<file path="src/rtl/move_scheduler.sv">
// Move queue and issue controller: unpacks batches of 4-bit face-turn codes into a FIFO and
// issues them one at a time to the stepper driver. Optional feature macro: MOVE_CANCEL_EN.
module move_scheduler #(
    parameter int DEPTH        = 64,
    parameter int BATCH        = 50,
    parameter int DWELL_CYCLES = 250000
) (
    input  logic                   clock_25mhz,
    input  logic                   reset,
    input  logic [4*BATCH-1:0]     batch_in,
    input  logic                   batch_valid,
    output logic                   batch_ready,
    input  logic                   go,
    input  logic                   pause,
    output logic [3:0]             move_code,
    output logic                   move_start,
    input  logic                   move_done,
    output logic [$clog2(DEPTH):0] fifo_count,
    output logic                   busy,
    output logic                   all_done,
    output logic                   overflow
);
    localparam int AW = $clog2(DEPTH);
    localparam int IW = $clog2(BATCH + 1);
    localparam int DW = $clog2(DWELL_CYCLES + 1);
    localparam logic [AW:0]   ZERO_COUNT = (AW+1)'(0);
    localparam logic [AW:0]   FULL_COUNT = (AW+1)'(DEPTH);
    localparam logic [IW-1:0] LAST_NIB   = IW'(BATCH - 1);
    localparam logic [DW-1:0] DWELL_LAST = DW'(DWELL_CYCLES - 1);

    typedef enum logic [1:0] {
        IDLE      = 2'd0,
        ISSUE     = 2'd1,
        WAIT_DONE = 2'd2,
        DWELL     = 2'd3
    } state_t;

    logic [4*BATCH-1:0] batch_r;
    logic [IW-1:0]      nib_idx_r;
    logic               loading_r;
    logic [3:0]         nib_s;
    logic               nib_valid_s;
    logic               load_last_s;

    logic [3:0]         mem_r [DEPTH];
    logic [AW-1:0]      wr_ptr_r;
    logic [AW-1:0]      rd_ptr_r;
    logic [AW:0]        count_next_s;
    logic               push_s;
    logic               pop_s;
    logic               cancel_s;
    logic               drop_s;

    state_t             state_r;
    logic               armed_r;
    logic               pause_r;
    logic [DW-1:0]      dwell_cnt_r;
    logic               issue_s;
    logic               drain_s;

    // Current nibble of the batch being unpacked and whether it ends the load.
    always_comb begin
        nib_s       = batch_r[3:0];
        nib_valid_s = loading_r && (nib_s >= 4'd2) && (nib_s <= 4'd13);
        load_last_s = loading_r && ((nib_s == 4'd0) || (nib_idx_r == LAST_NIB));
    end

    // Issue and drain decisions taken in IDLE; the head is popped on the issue decision.
    always_comb begin
        issue_s = (state_r == IDLE) && armed_r && (fifo_count != ZERO_COUNT) && !pause_r;
        drain_s = (state_r == IDLE) && armed_r && (fifo_count == ZERO_COUNT) && batch_ready;
        pop_s   = issue_s;
    end

`ifdef MOVE_CANCEL_EN
    logic [AW-1:0] tail_ptr_s;

    // A move that undoes the newest queued entry removes it, unless that entry is leaving now.
    always_comb begin
        tail_ptr_s = wr_ptr_r - AW'(1);
        cancel_s   = nib_valid_s && (fifo_count != ZERO_COUNT)
                     && !(pop_s && (fifo_count == (AW+1)'(1)))
                     && (mem_r[tail_ptr_s] == (nib_s ^ 4'd1));
    end
`else
    // Cancellation disabled: every valid move is pushed as-is.
    always_comb begin
        cancel_s = 1'b0;
    end
`endif

    // Push/drop decision; a simultaneous pop frees the slot the push needs.
    always_comb begin
        push_s       = nib_valid_s && !cancel_s && ((fifo_count != FULL_COUNT) || pop_s);
        drop_s       = nib_valid_s && !cancel_s && !push_s;
        count_next_s = fifo_count + (AW+1)'(push_s) - (AW+1)'(pop_s) - (AW+1)'(cancel_s);
    end

    // Batch loader: latch a packed word, then walk one nibble per cycle.
    always_ff @(posedge clock_25mhz) begin
        if (reset) begin
            batch_r     <= '0;
            nib_idx_r   <= '0;
            loading_r   <= 1'b0;
            batch_ready <= 1'b1;
        end else if (batch_valid && batch_ready) begin
            batch_r     <= batch_in;
            nib_idx_r   <= '0;
            loading_r   <= 1'b1;
            batch_ready <= 1'b0;
        end else if (loading_r) begin
            batch_r   <= batch_r >> 3'd4;
            nib_idx_r <= nib_idx_r + IW'(1);
            if (load_last_s) begin
                loading_r   <= 1'b0;
                batch_ready <= 1'b1;
            end
        end
    end

    // FIFO storage; contents need no reset since the pointers define validity.
    always_ff @(posedge clock_25mhz) begin
        if (push_s) begin
            mem_r[wr_ptr_r] <= nib_s;
        end
    end

    // FIFO pointers, occupancy and the sticky overflow flag.
    always_ff @(posedge clock_25mhz) begin
        if (reset) begin
            wr_ptr_r   <= '0;
            rd_ptr_r   <= '0;
            fifo_count <= '0;
            overflow   <= 1'b0;
        end else begin
            if (push_s) begin
                wr_ptr_r <= wr_ptr_r + AW'(1);
            end else if (cancel_s) begin
                wr_ptr_r <= wr_ptr_r - AW'(1);
            end
            if (pop_s) begin
                rd_ptr_r <= rd_ptr_r + AW'(1);
            end
            fifo_count <= count_next_s;
            if (drop_s) begin
                overflow <= 1'b1;
            end
        end
    end

    // Issue FSM. pause is registered so a release is evaluated in IDLE the cycle after,
    // matching the go path (strobe, IDLE evaluation, then ISSUE).
    always_ff @(posedge clock_25mhz) begin
        if (reset) begin
            state_r     <= IDLE;
            armed_r     <= 1'b0;
            pause_r     <= 1'b0;
            dwell_cnt_r <= '0;
            move_code   <= 4'd0;
            move_start  <= 1'b0;
            busy        <= 1'b0;
            all_done    <= 1'b0;
        end else begin
            pause_r    <= pause;
            move_start <= 1'b0;
            all_done   <= drain_s;
            if (drain_s) begin
                armed_r <= 1'b0;
            end else if (go) begin
                armed_r <= 1'b1;
            end
            case (state_r)
                IDLE: begin
                    if (issue_s) begin
                        move_code  <= mem_r[rd_ptr_r];
                        move_start <= 1'b1;
                        busy       <= 1'b1;
                        state_r    <= ISSUE;
                    end
                end
                ISSUE: begin
                    state_r <= WAIT_DONE;
                end
                WAIT_DONE: begin
                    if (move_done) begin
                        dwell_cnt_r <= '0;
                        state_r     <= DWELL;
                    end
                end
                DWELL: begin
                    if (dwell_cnt_r == DWELL_LAST) begin
                        busy    <= 1'b0;
                        state_r <= IDLE;
                    end else begin
                        dwell_cnt_r <= dwell_cnt_r + DW'(1);
                    end
                end
                default: begin
                    busy    <= 1'b0;
                    state_r <= IDLE;
                end
            endcase
        end
    end
endmodule
</file>
<file path="config.mk">
export PLATFORM = asap7
export DESIGN_NAME = move_scheduler
export DESIGN_NICKNAME = d
export VERILOG_FILES = /design/src/rtl/move_scheduler.sv
export SDC_FILE = /design/constraint.sdc
export NUM_CORES = 1
export LEC_CHECK = 0
export ABC_AREA = 1
export BUFFER_PORTS_ARGS = -buffer_cell BUFx2_ASAP7_75t_R
export CAP_MARGIN = 5
export CORE_MARGIN = 1
export CORE_UTILIZATION = 40
export CORNER = TC
export DETAILED_ROUTE_END_ITERATION = 16
export GPL_TIMING_DRIVEN = 0
export PLACE_DENSITY = 0.6
export SYNTH_ARGS = -nofsm -noshare
export SYNTH_HDL_FRONTEND = slang
export SYNTH_SLANG_ARGS = --single-unit
</file>
<file path="constraint.sdc">
# times in ps, capacitances in fF
create_clock -name clock_25mhz -period 440 [get_ports clock_25mhz]
set_clock_uncertainty 5 [all_clocks]
set_input_delay 22 -clock clock_25mhz [delete_from_list [all_inputs] [get_ports clock_25mhz]]
set_output_delay 22 -clock clock_25mhz [all_outputs]
set_load 5 [all_outputs]
</file>
==> results.txt, run 1 <==
The number of global-route vias before repair came out at 26700. The x dimension of the die is 32.5 um. From synthesis to final layout, the design area changed by 22.8%. The design area came out at 458 um^2.

Entering global routing, the biggest net connects 24 pins. The power per cell area came out at 7870 nW/um^2. The post-detailed-routing wire length is 10000 um. The share of synthesized cell area in full adder, half adder and majority cells is 0.0547%. Leaving out fill and tap cells, the most frequent cell in the layout is BUFx2_ASAP7_75t_R. The peak ir drop on the vdd network is 3710 uV. The number of fill cells in the layout is 4782. Clock-pin slew was measured on the worst setup and hold paths at 17 ps.

After global routing the overflow that remains totals 0. The final cell count without fillers came out at 4287. The worst path arrival time came out at 506 ps. The final sum of negative setup slack is 0 ps.

Max-cap violations in this run came to 0. The vias per cell is 6.98. The number of cells on the worst reg-to-reg path is 15. The fmax came out at 2430 MHz. Of all flip-flops after synthesis, the portion carrying an async set or reset was 0%. The cell count after placement is 3590. The share of the synthesized area in compound gates (AO/OA/AOI/OAI) came out at 27.2%.

The repair_antennas step left the layout with diodes totalling 0. The number of nets in the final layout came out at 4188. The static leakage power is 0.444 uW. The maximum root-to-sink buffer count came out at 3.

The core box area is 921 um^2. The clock latency on the worst-skew pair is 109 ps. After synthesis, the largest family of logic cells by area is compound AO/OA/AOI/OAI gates.

The number of warnings reported in the yosys synthesis log is 1. Routability-driven placement finished with a final weighted congestion of 0.615. The worst setup path is launched from a flip-flop.

The peak fanout along the critical path came out at 5. Among all flip-flop cells after synthesis, the most frequent one is DFFHQNx1_ASAP7_75t_R. The number of hold violations in the final report came out at 0. The hold path startpoint is go.

The critical path is of the reg -> reg type. The total setup violations reported at the end of the flow is 0. TritonCTS built the clock tree.

The final cycle utilization of the critical path is 93.4%. The source of the worst register-to-register timing path is fifo_count[5]. The final-report max-slew violation count is 0. Setup repair after global routing left no endpoint under its margin. The simple-gate area share of the yosys netlist is 24.1%. The clock tree root driver cell is BUFx8_ASAP7_75t_R. The via total after detailed routing is 29900.

The power after layout is 3610 uW. The half-perimeter wire length after detailed placement is 6930 um. The number of buffers inserted by port buffering is 221. After floorplanning, the core was divided into 112 placement rows.

For this design the top-level I/O count stands at 222. The total placed instance area came out at 397 um^2. The synthesized cell area came out at 373 um^2. For the worst setup path, the data required time is 535 ps. The capture endpoint of the worst hold path is armed_r.

In the routed design, unresolved DRC markers number 0. The run finished with clean final reports. The number of sinks driven by the clock tree is 513. The number of buffers inserted during clock tree synthesis came out at 31. For this run, the detailed router's first-pass iteration total came to 4. The H-tree depth came out at 1. The fraction of final layout cells sized beyond drive strength 1 came out at 39.1%.

The post-layout minimum cycle time is 411 ps. The xor-xnor portion of the synthesized cell area is 0.430%. The die outline area is 1060 um^2.

The detailed-route wire length per cell came out at 2.34 um. In this run, distinct cell masters in the synthesized netlist total 40. The die extent in y is 32.5 um. The library cells used most frequently in the layout, excluding fill and tap cells, are 1055 x BUFx2_ASAP7_75t_R, 721 x AO21x1_ASAP7_75t_R, 511 x DFFHQNx1_ASAP7_75t_R, 300 x INVx1_ASAP7_75t_R, 295 x NOR2x1_ASAP7_75t_R. The worst slew margin relative to its limit came out at 59.0%. The reg2reg setup slack is 29 ps. The initial DRC count is 545. In the synthesized netlist, the number of instances is 3088.

The synthesized flop and latch total is 513. The average footprint of a synthesized cell came out at 0.121 um^2. Once the floorplan was initialized, standard cells occupied 40.5% of the core. The worst hold path was traced through 6 stages. The endpoint class of the critical path is a flip-flop. In this run the critical register-to-register path is captured at fifo_count[6]. The overall fraction of global-route tracks in use came out at 11.0%. The first global-routing pass estimated 14800 um of wire.

For the pin with the worst max-slew slack, the measured transition is 131 ps. The remaining number of nets flagged by the antenna check after routing is 0. The total nets after synthesis is 3295.

The worst min-delay path class is in -> reg. The proportion of synthesized chip area in sequential cells came out at 40.1%.
where the power goes:
group	switching, uW	internal (uW)	leakage (uW)	total, uW
clock network	535	606	0.0207	1140
registers	34.9	1480	0.112	1520
logic	522	421	0.311	944
worst max-delay path by stage:
stage,to,depth (start not counted),start
final,fifo_count[6],15,fifo_count[5]
after global routing,fifo_count[6],15,fifo_count[5]
after CTS,fifo_count[6],15,fifo_count[5]
after detailed placement,fifo_count[6],14,fifo_count[1]
after global placement,fifo_count[6],14,fifo_count[1]
after floorplan,fifo_count[6],14,fifo_count[1]
synthesized netlist by cell type, types with 7 or more instances:
cell	instances	area share (%)
AND2x2_ASAP7_75t_R	231	5.4
AND3x1_ASAP7_75t_R	233	5.5
AO21x1_ASAP7_75t_R	721	17
AO21x2_ASAP7_75t_R	20	0.55
AOI21x1_ASAP7_75t_R	106	3.3
AOI22x1_ASAP7_75t_R	17	0.66
BUFx2_ASAP7_75t_R	200	3.9
BUFx3_ASAP7_75t_R	16	0.38
DFFHQNx1_ASAP7_75t_R	513	40
INVx1_ASAP7_75t_R	301	3.5
NAND2x1_ASAP7_75t_R	136	3.2
NAND2x2_ASAP7_75t_R	7	0.27
NAND3x1_ASAP7_75t_R	10	0.43
NOR2x1_ASAP7_75t_R	295	6.9
NOR2x2_ASAP7_75t_R	33	1.3
OA211x2_ASAP7_75t_R	10	0.31
OA21x2_ASAP7_75t_R	93	2.5
OAI21x1_ASAP7_75t_R	70	2.2
XOR2x2_ASAP7_75t_R	8	0.34
state kept, by name (all words and copies together), names as in the netlist:
name	flops
move_start	1
fifo_count	7
batch_ready	1
busy	1
move_code	4
rd_ptr_r	6
state_r	2
dwell_cnt_r	18
all_done	1
armed_r	1
mem_r	256
wr_ptr_r	6
batch_r	200
loading_r	1
overflow	1
nib_idx_r	6
pause_r	1
final cells by class:
class	instances	area [um^2]	area share (%)
Buffer	220	16.6	3.63
Clock buffer	45	12.3	2.68
Clock inverter	13	1.66	0.363
Inverter	309	13.7	3.00
Multi-Input combinational cell	2046	193	42.1
Sequential cell	513	150	32.7
Tap cell	281	8.19	1.79
Timing Repair Buffer	860	62.8	13.7
critical path: stages (launching register included):
cell and delay [ps]:
DFFHQNx1_ASAP7_75t_R 63, NAND2x1_ASAP7_75t_R 31, NOR2x1_ASAP7_75t_R 16, NAND2x1_ASAP7_75t_R 23
NAND2x2_ASAP7_75t_R 20, INVx1_ASAP7_75t_R 20, NOR2x1_ASAP7_75t_R 21, OAI21x1_ASAP7_75t_R 25
INVx2_ASAP7_75t_R 16, FAx1_ASAP7_75t_R 32, NOR2x1_ASAP7_75t_R 28, AND4x1_ASAP7_75t_R 27
NAND2x1_ASAP7_75t_R 16, OAI21x1_ASAP7_75t_R 14, OA21x2_ASAP7_75t_R 25, OA21x2_ASAP7_75t_R 17
layer usage:
metal  routed length [um]  track usage (%)
M4                    889             2.43
M5                    270             1.96
M7                      0                0
M3                   4770             22.3
M2                   4080             26.6
M6                      0                0
metrics by stage:
stage	utilization [%]	hold slack (ps)	setup WS, ps
floorplan	-	24.0	5.59
global placement	43.1	41.8	-35.3
detailed placement	43.1	41.9	-36.3
CTS	49.7	1.95	0.318
global route	49.7	4.31	3.96
finish	49.7	10.6	29.2
kinds of logic (layout without fill, tap and decap cells):
kind of cell / after synthesis / after routing
xor+xnor: 10 / 10
fa+ha+maj: 1 / 1
compound gates: 1055 / 1055
flops: 513 / 513
buf+inv: 529 / 1447
simple gates: 980 / 980
timing repair:
action                                  in CTS  in global routing
pin swaps                                    3                  2
setup buffers                                6                  3
resized for setup                            3                  1
hold buffers                               630                  0
hold endpoints to repair                   242                  0
endpoints found under the setup margin       1                  1
Note: power is estimated with default switching activity, not from simulation.
==> run 2, diff against run 1 <==
PLACE_DENSITY = 0.58   (was 0.6)
clock period = 430 ps   (was 440 ps; I/O delays follow)
==> run 2 against run 1 <==
  * Global-route usage is 0.36 points higher
  * Maximum frequency is 0.29% higher
  * Critical path type unchanged
  * Count of clock-buffer cells in the layout is 2 lower
  * Die area stayed put
  * Non-clock buffer count is 1 lower
  * Power is 2.8% higher
  * Sequential power hardly changed
  * Sequential share of layout area hardly changed
  * Sequential cell count stayed put
  * First-iteration DRC count is 7.9% lower
==> results.txt, run 2 (same netlist as run 1, synthesis figures left out) <==
The run finished with clean final reports. The total grt overflow came out at 0. The area growth from synthesis to final layout is 22.8%.

The number of global-route vias before repair is 28100. The fmax came out at 2440 MHz. At the later pin of the worst-skew pair, clock insertion delay measures 108 ps.

The slowest stage of the critical path is the DFFHQNx2_ASAP7_75t_R cell. The clock-pin slew on the worst setup and hold paths came out at 18 ps. Setup violations remaining at the end of the flow were counted as 0. The worst-case IR drop observed on VDD is 3980 uV.

The worst setup path is launched from a flip-flop. The final estimated routing congestion in global placement came out at 0.614. The core box area came out at 921 um^2. The final critical path takes up 95.3% of the cycle. For this run, design rule violations remaining after detail routing come to 0.

The number of buffers and inverters on the critical path is 2. In this run the number of H-tree levels came out at 1. The post-layout minimum cycle time is 410 ps. The register with the most flip-flops in the layout has 256 of them. Clock tree synthesis inserted a total of 30 buffers. After detailed routing, the number of vias per cell comes to 7.11. The power per cell area is 8090 nW/um^2. The number of sinks driven by the clock tree is 513. The number of hold violations in the final report is 0.

The post-detailed-routing wire length is 10300 um. The wire length the detailed router placed on M2 is 4020 um. The die outline area came out at 1060 um^2. The number of iterations in the first detailed-routing pass came out at 4. Max-cap violations in this run came to 0. The maximum root-to-sink buffer count is 3. The design area came out at 458 um^2. The worst slew margin relative to its limit is 59.6%. The x dimension of the die came out at 32.5 um. The half-perimeter wire length after detailed placement came out at 7160 um. The number of inserted diodes came out at 0. By startpoint and endpoint, the worst setup path is classified as reg -> reg. The pin count of the biggest net entering global routing came out at 24.

After detailed routing, the M4 layer carries 989 um of wire. The starting density of the core came out at 40.5%. The number of nets in the final layout is 4186. The worst path arrival time came out at 506 ps. The detailed-route wire length per cell came out at 2.40 um. The initial DRC count is 502. In the layout the commonest cells are 1053 x BUFx2_ASAP7_75t_R, 721 x AO21x1_ASAP7_75t_R, 512 x DFFHQNx1_ASAP7_75t_R, 300 x INVx1_ASAP7_75t_R, 294 x NOR2x1_ASAP7_75t_R. The actual transition at the worst max-transition pin came out at 129 ps. Traced cell by cell, the critical path runs through NAND2x1 > NOR2x1 > NAND2x1 > NAND2x2 > INVx1 > NOR2x1 > OAI21x1 > INVx2 > FAx1 > NOR2x1 > AND4x1 > NAND2x1 > OAI21x1 > OA21x2 > OA21x2. The TritonCTS clock tree is built.

The largest registers in the layout are mem_r x256, batch_r x200, dwell_cnt_r x18. The most common cell after layout, fill and taps aside is BUFx2_ASAP7_75t_R. The final-report max-slew violation count is 0. The die extent in y is 32.5 um. The number of I/O pins came out at 222. The worst path required time is 526 ps. In this run the worst hold path is classified as in -> reg.

The family with the most delay on the worst path is simple AND/OR/NAND/NOR gates. The end-of-flow core utilization is 49.7%. Along the worst path, the maximum fanout reaches 5. The fraction of final layout cells sized beyond drive strength 1 came out at 39.1%. The number of standard-cell rows in the floorplan is 112. Input and output buffers added on the ports amount to 221.

The static leakage power came out at 0.444 uW. The remaining number of nets flagged by the antenna check after routing came out at 0. The global-route wire length before repair came out at 15300 um. The via total after detailed routing is 30500. The register with the most flip-flops in the final layout is mem_r.

The tree is rooted in a BUFx8_ASAP7_75t_R. The final sum of negative setup slack is 0 ps. Across every metal layer, demand over resource in global routing totals 11.3%. The total placed instance area is 397 um^2. The length of routed M3 wiring came out at 4970 um. The worst setup path is captured at a flip-flop. The stage delay of the slowest cell on the critical path came out at 63 ps.
-- run 2: cell types whose count changed in the layout (fill, tap and decap cells not counted), moves of 2 or more --
cell	delta
BUFx24_ASAP7_75t_R	+2
BUFx2_ASAP7_75t_R	-2
INVx3_ASAP7_75t_R	+2
INVx5_ASAP7_75t_R	-2
-- run 2: report_power, final --
part           switching [uW]  total (uW)  internal [uW]  leakage, uW
Sequential               35.6        1550           1520        0.112
Clock                     542        1170            633       0.0209
Combinational             544         977            433        0.311
Total                    1120        3710           2580        0.444
-- run 2: path summary, 6_finish.rpt --
check	cells past startpoint	slack [ps]	end	from
max	15	20	fifo_count[6]	fifo_count[1]
min	6	9	armed_r	go
min reg2reg	1	48	overflow	overflow
max reg2reg	15	20	fifo_count[6]	fifo_count[1]
-- run 2: cell type report --
class	count	area (um^2)
fillers	4658	463
multi-input cells	2046	193
flip-flops and latches	513	150
clock inverters	13	1.34
repair buffers	859	62.7
clock buffers	43	12.5
plain buffers	220	16.6
well taps	281	8.19
inverters	309	13.7
-- run 2: tightest hold or removal path, delay by kind of cell --
family	cells	cell delay, ps
buf+inv	5	85
compound gates	1	29
-- run 2: layer usage --
layer | global-route usage, % | vias up | part of all wire (%)
M7 | 0 | - | 0
M3 | 23.6 | 1781 | 48
M4 | 2.93 | 219 | 9.6
M1 | - | 11900 | -
M5 | 2.08 | 0 | 3.0
M6 | 0 | 0 | 0
M2 | 26.4 | 16500 | 39
-- run 2: stage by stage --
step | power, uW | setup slack (ps) | hold slack [ps] | cells
2_1_floorplan | 2260 | 6.34 | 23.5 | 3088
6_report | 3710 | 20.3 | 8.92 | 4284
5_1_grt | 3790 | -2.99 | 4.20 | 4284
3_3_place_gp | 2440 | -32.6 | 41.7 | 3590
4_1_cts | 3690 | 5.47 | 1.06 | 4281
3_5_place_dp | 2440 | -34.3 | 41.9 | 3590
-- run 2: repair_timing --
| action | CTS | global route |
|---|---|---|
| setup endpoints to repair | 1 | 1 |
| gates resized for setup | 1 | 2 |
| hold buffers | 629 | 1 |
| pin swaps | 2 | 1 |
| gates cloned | 0 | 0 |
| hold endpoints to repair | 242 | 1 |
| setup buffers | 6 | 2 |
==> run 3, diff against run 2 <==
CORE_MARGIN = unset   (was 1)
SLEW_MARGIN = 10   (was unset)
clock period = 420 ps   (was 430 ps; I/O delays follow)
==> run 3 against run 2 <==
  * Non-clock buffer count is 2 higher
  * Critical path type unchanged
  * Worst hold slack worse by 4.7 ps
  * Sequential power increased by 3%
==> results.txt, run 3 (same netlist as run 1, synthesis figures left out) <==
The flow ran to the end, and the final reports show no timing, DRC or antenna violations. The worst setup path is captured at a flip-flop. In the final layout, the registers with the most flip-flops are mem_r x256, batch_r x200, dwell_cnt_r x18. In the layout the commonest cells are 1051 x BUFx2_ASAP7_75t_R, 721 x AO21x1_ASAP7_75t_R, 511 x DFFHQNx1_ASAP7_75t_R, 300 x INVx1_ASAP7_75t_R, 295 x NOR2x1_ASAP7_75t_R. The total setup violations reported at the end of the flow is 0.

The peak ir drop on the vdd network is 4420 uV. The repair_antennas step left the layout with diodes totalling 0. In this run, CTS created clock tree buffers numbering 30. The congestion estimate from routability-driven global placement came to 0.612. The die extent in y is 32.5 um. The maximum root-to-sink buffer count is 3. The number of iterations in the first detailed-routing pass came out at 4. The number of flip-flops in the largest register came out at 256. The number of stages on the worst hold path is 6. Pin placement for this block handled 222 I/O pins. CTS saw 513 sinks. The core box area is 921 um^2. The remaining number of nets flagged by the antenna check after routing came out at 0. The number of hold violations in the final report came to 0. STA puts the critical path data arrival time at 485 ps. The overall fraction of global-route tracks in use is 11.3%. The design area is 458 um^2. Summing all multi-input logic gate instances after layout gives 193 um^2.

Headroom to the max-slew limit came out at 61.2%. The most flop-heavy register is mem_r. The total grt overflow is 0. The worst path required time came out at 503 ps. The final worst-path setup slack came out at 18.0 ps. The vias per cell is 7.10. The critical path launch point type is a flip-flop. The power after layout is 3760 uW.

The TritonCTS clock tree is built. Clock tree synthesis selected as its root buffer the cell BUFx8_ASAP7_75t_R. Leaving out fill and tap cells, the most frequent cell in the layout is BUFx2_ASAP7_75t_R.

The number of global-route vias before repair was 27900. For the final routed database, the setup TNS stands at 0 ps. The x dimension of the die came out at 32.5 um.

The fraction of final layout cells sized beyond drive strength 1 came out at 39.1%. The combined flip-flop and latch cell area came out at 150 um^2. The final-report max-slew violation count came to 0. The floorplan step defined a die boundary enclosing 1060 um^2. The number of cells on the worst reg-to-reg path is 11. The via total after detailed routing is 30400. Relative to the synthesized area, the layout overhead comes to 22.9%. The number of fill cells in the layout is 4670. The post-detailed-routing wire length is 10300 um. The final cycle utilization of the critical path came out at 95.7%. Static timing analysis puts the maximum clock frequency at 2490 MHz.

The post-layout minimum cycle time is 402 ps. After detailed routing, the M3 layer carries 4980 um of wire. The power per cell area is 8210 nW/um^2. The M4 routed wirelength came out at 931 um. Summing all placed instances gives a cell area of 397 um^2. The pin count of the biggest net entering global routing is 25.

The half-perimeter wire length after detailed placement came out at 7160 um. The number of standard-cell rows in the floorplan is 112. The number of buffers inserted by port buffering came out at 221.

Across the run, the number of max-cap violations was 0. The detailed-route wire length per cell is 2.39 um. The final layout contains 4188 nets.

The starting density of the core is 40.5%. The setup path with the least slack is of type reg -> reg. The clock-pin slew on the worst setup and hold paths is 17 ps.

The global-route wire length before repair is 15300 um. The tightest min-delay check is of the in -> reg type. The residual DRC count is 0.

The peak fanout along the critical path came out at 8. For this block, wires on M2 add up to 4040 um. The H-tree depth came out at 1. The clock latency on the worst-skew pair came out at 108 ps. Summed over all cells, the static leakage comes to 0.443 uW. The setup slack at placement is -46.7 ps. For the pin with the worst max-slew slack, the measured transition is 124 ps. The initial DRC count came out at 507.
[run 3: cell count changes in the layout (fill, tap and decap cells not counted)]
| cell | delta |
|---|---|
| INVx3_ASAP7_75t_R | -6 |
| INVx5_ASAP7_75t_R | +6 |
| BUFx3_ASAP7_75t_R | +4 |
| CKINVDCx5p33_ASAP7_75t_R | +3 |
| BUFx2_ASAP7_75t_R | -2 |
| BUFx24_ASAP7_75t_R | -2 |
| BUFx4f_ASAP7_75t_R | -1 |
| DFFHQNx1_ASAP7_75t_R | -1 |
| DFFHQNx2_ASAP7_75t_R | +1 |
| NOR2x1_ASAP7_75t_R | +1 |
| NOR2x2_ASAP7_75t_R | -1 |
[run 3: routing by layer]
layer | global-route usage [%] | share of wire (%) | up-vias
M7 | 0 | 0 | -
M6 | 0 | 0.0097 | 0
M5 | 2.17 | 3.0 | 2
M4 | 2.26 | 9.1 | 194
M3 | 23.5 | 48 | 1829
M2 | 26.9 | 39 | 16500
M1 | - | - | 11900
[run 3: path summary, 6_finish.rpt]
path	startpoint	to	slack [ps]
setup / recovery	batch_r[1]	mem_r[23][0]	18
setup reg to reg	batch_r[1]	mem_r[23][0]	18
hold reg to reg	overflow	overflow	49
hold / removal	batch_in[141]	batch_r[141]	4
[run 3: worst max-delay path, cell delays in order, from the launching register on]
cell                  delay (ps)
DFFHQNx1_ASAP7_75t_R          53
BUFx4f_ASAP7_75t_R            30
INVx4_ASAP7_75t_R             19
OAI21x1_ASAP7_75t_R           29
NOR2x2_ASAP7_75t_R            19
OAI21x1_ASAP7_75t_R           14
BUFx3_ASAP7_75t_R             33
INVx4_ASAP7_75t_R             14
NAND2x1_ASAP7_75t_R           23
NOR2x1_ASAP7_75t_R            36
NAND2x1_ASAP7_75t_R           59
OA21x2_ASAP7_75t_R            38
[run 3: area by class of cell]
class	instances	share of cell area [%]
multi-input combinational	2046	42.1
sequential	513	32.7
timing repair buffer	861	13.7
buffer	220	3.63
inverter	309	3.00
clock buffer	40	2.51
tap	281	1.79
clock inverter	16	0.541
[run 3: report_power, final]
part | internal [uW] | total (uW) | switching [uW]
Combinational | 447 | 1000 | 555
Clock | 605 | 1170 | 561
Sequential | 1550 | 1590 | 37.4
[run 3: metrics by stage]
| step | hold WS, ps | utilization, % | instances |
|---|---|---|---|
| floorplan | 23.0 | - | 3088 |
| global placement | 41.2 | 43.1 | 3590 |
| detailed placement | 40.9 | 43.1 | 3590 |
| CTS | 0.382 | 49.7 | 4282 |
| global route | 0.414 | 49.7 | 4286 |
| finish | 4.23 | 49.7 | 4286 |
[run 3: repair_timing]
item / in CTS / in global routing
pin swaps: 4 / 1
resized for setup: 3 / 0
setup buffers: 8 / 4
gates cloned: 0 / 0
setup endpoints to repair: 2 / 1
endpoints found under the hold margin: 243 / 0
hold buffers: 628 / 0
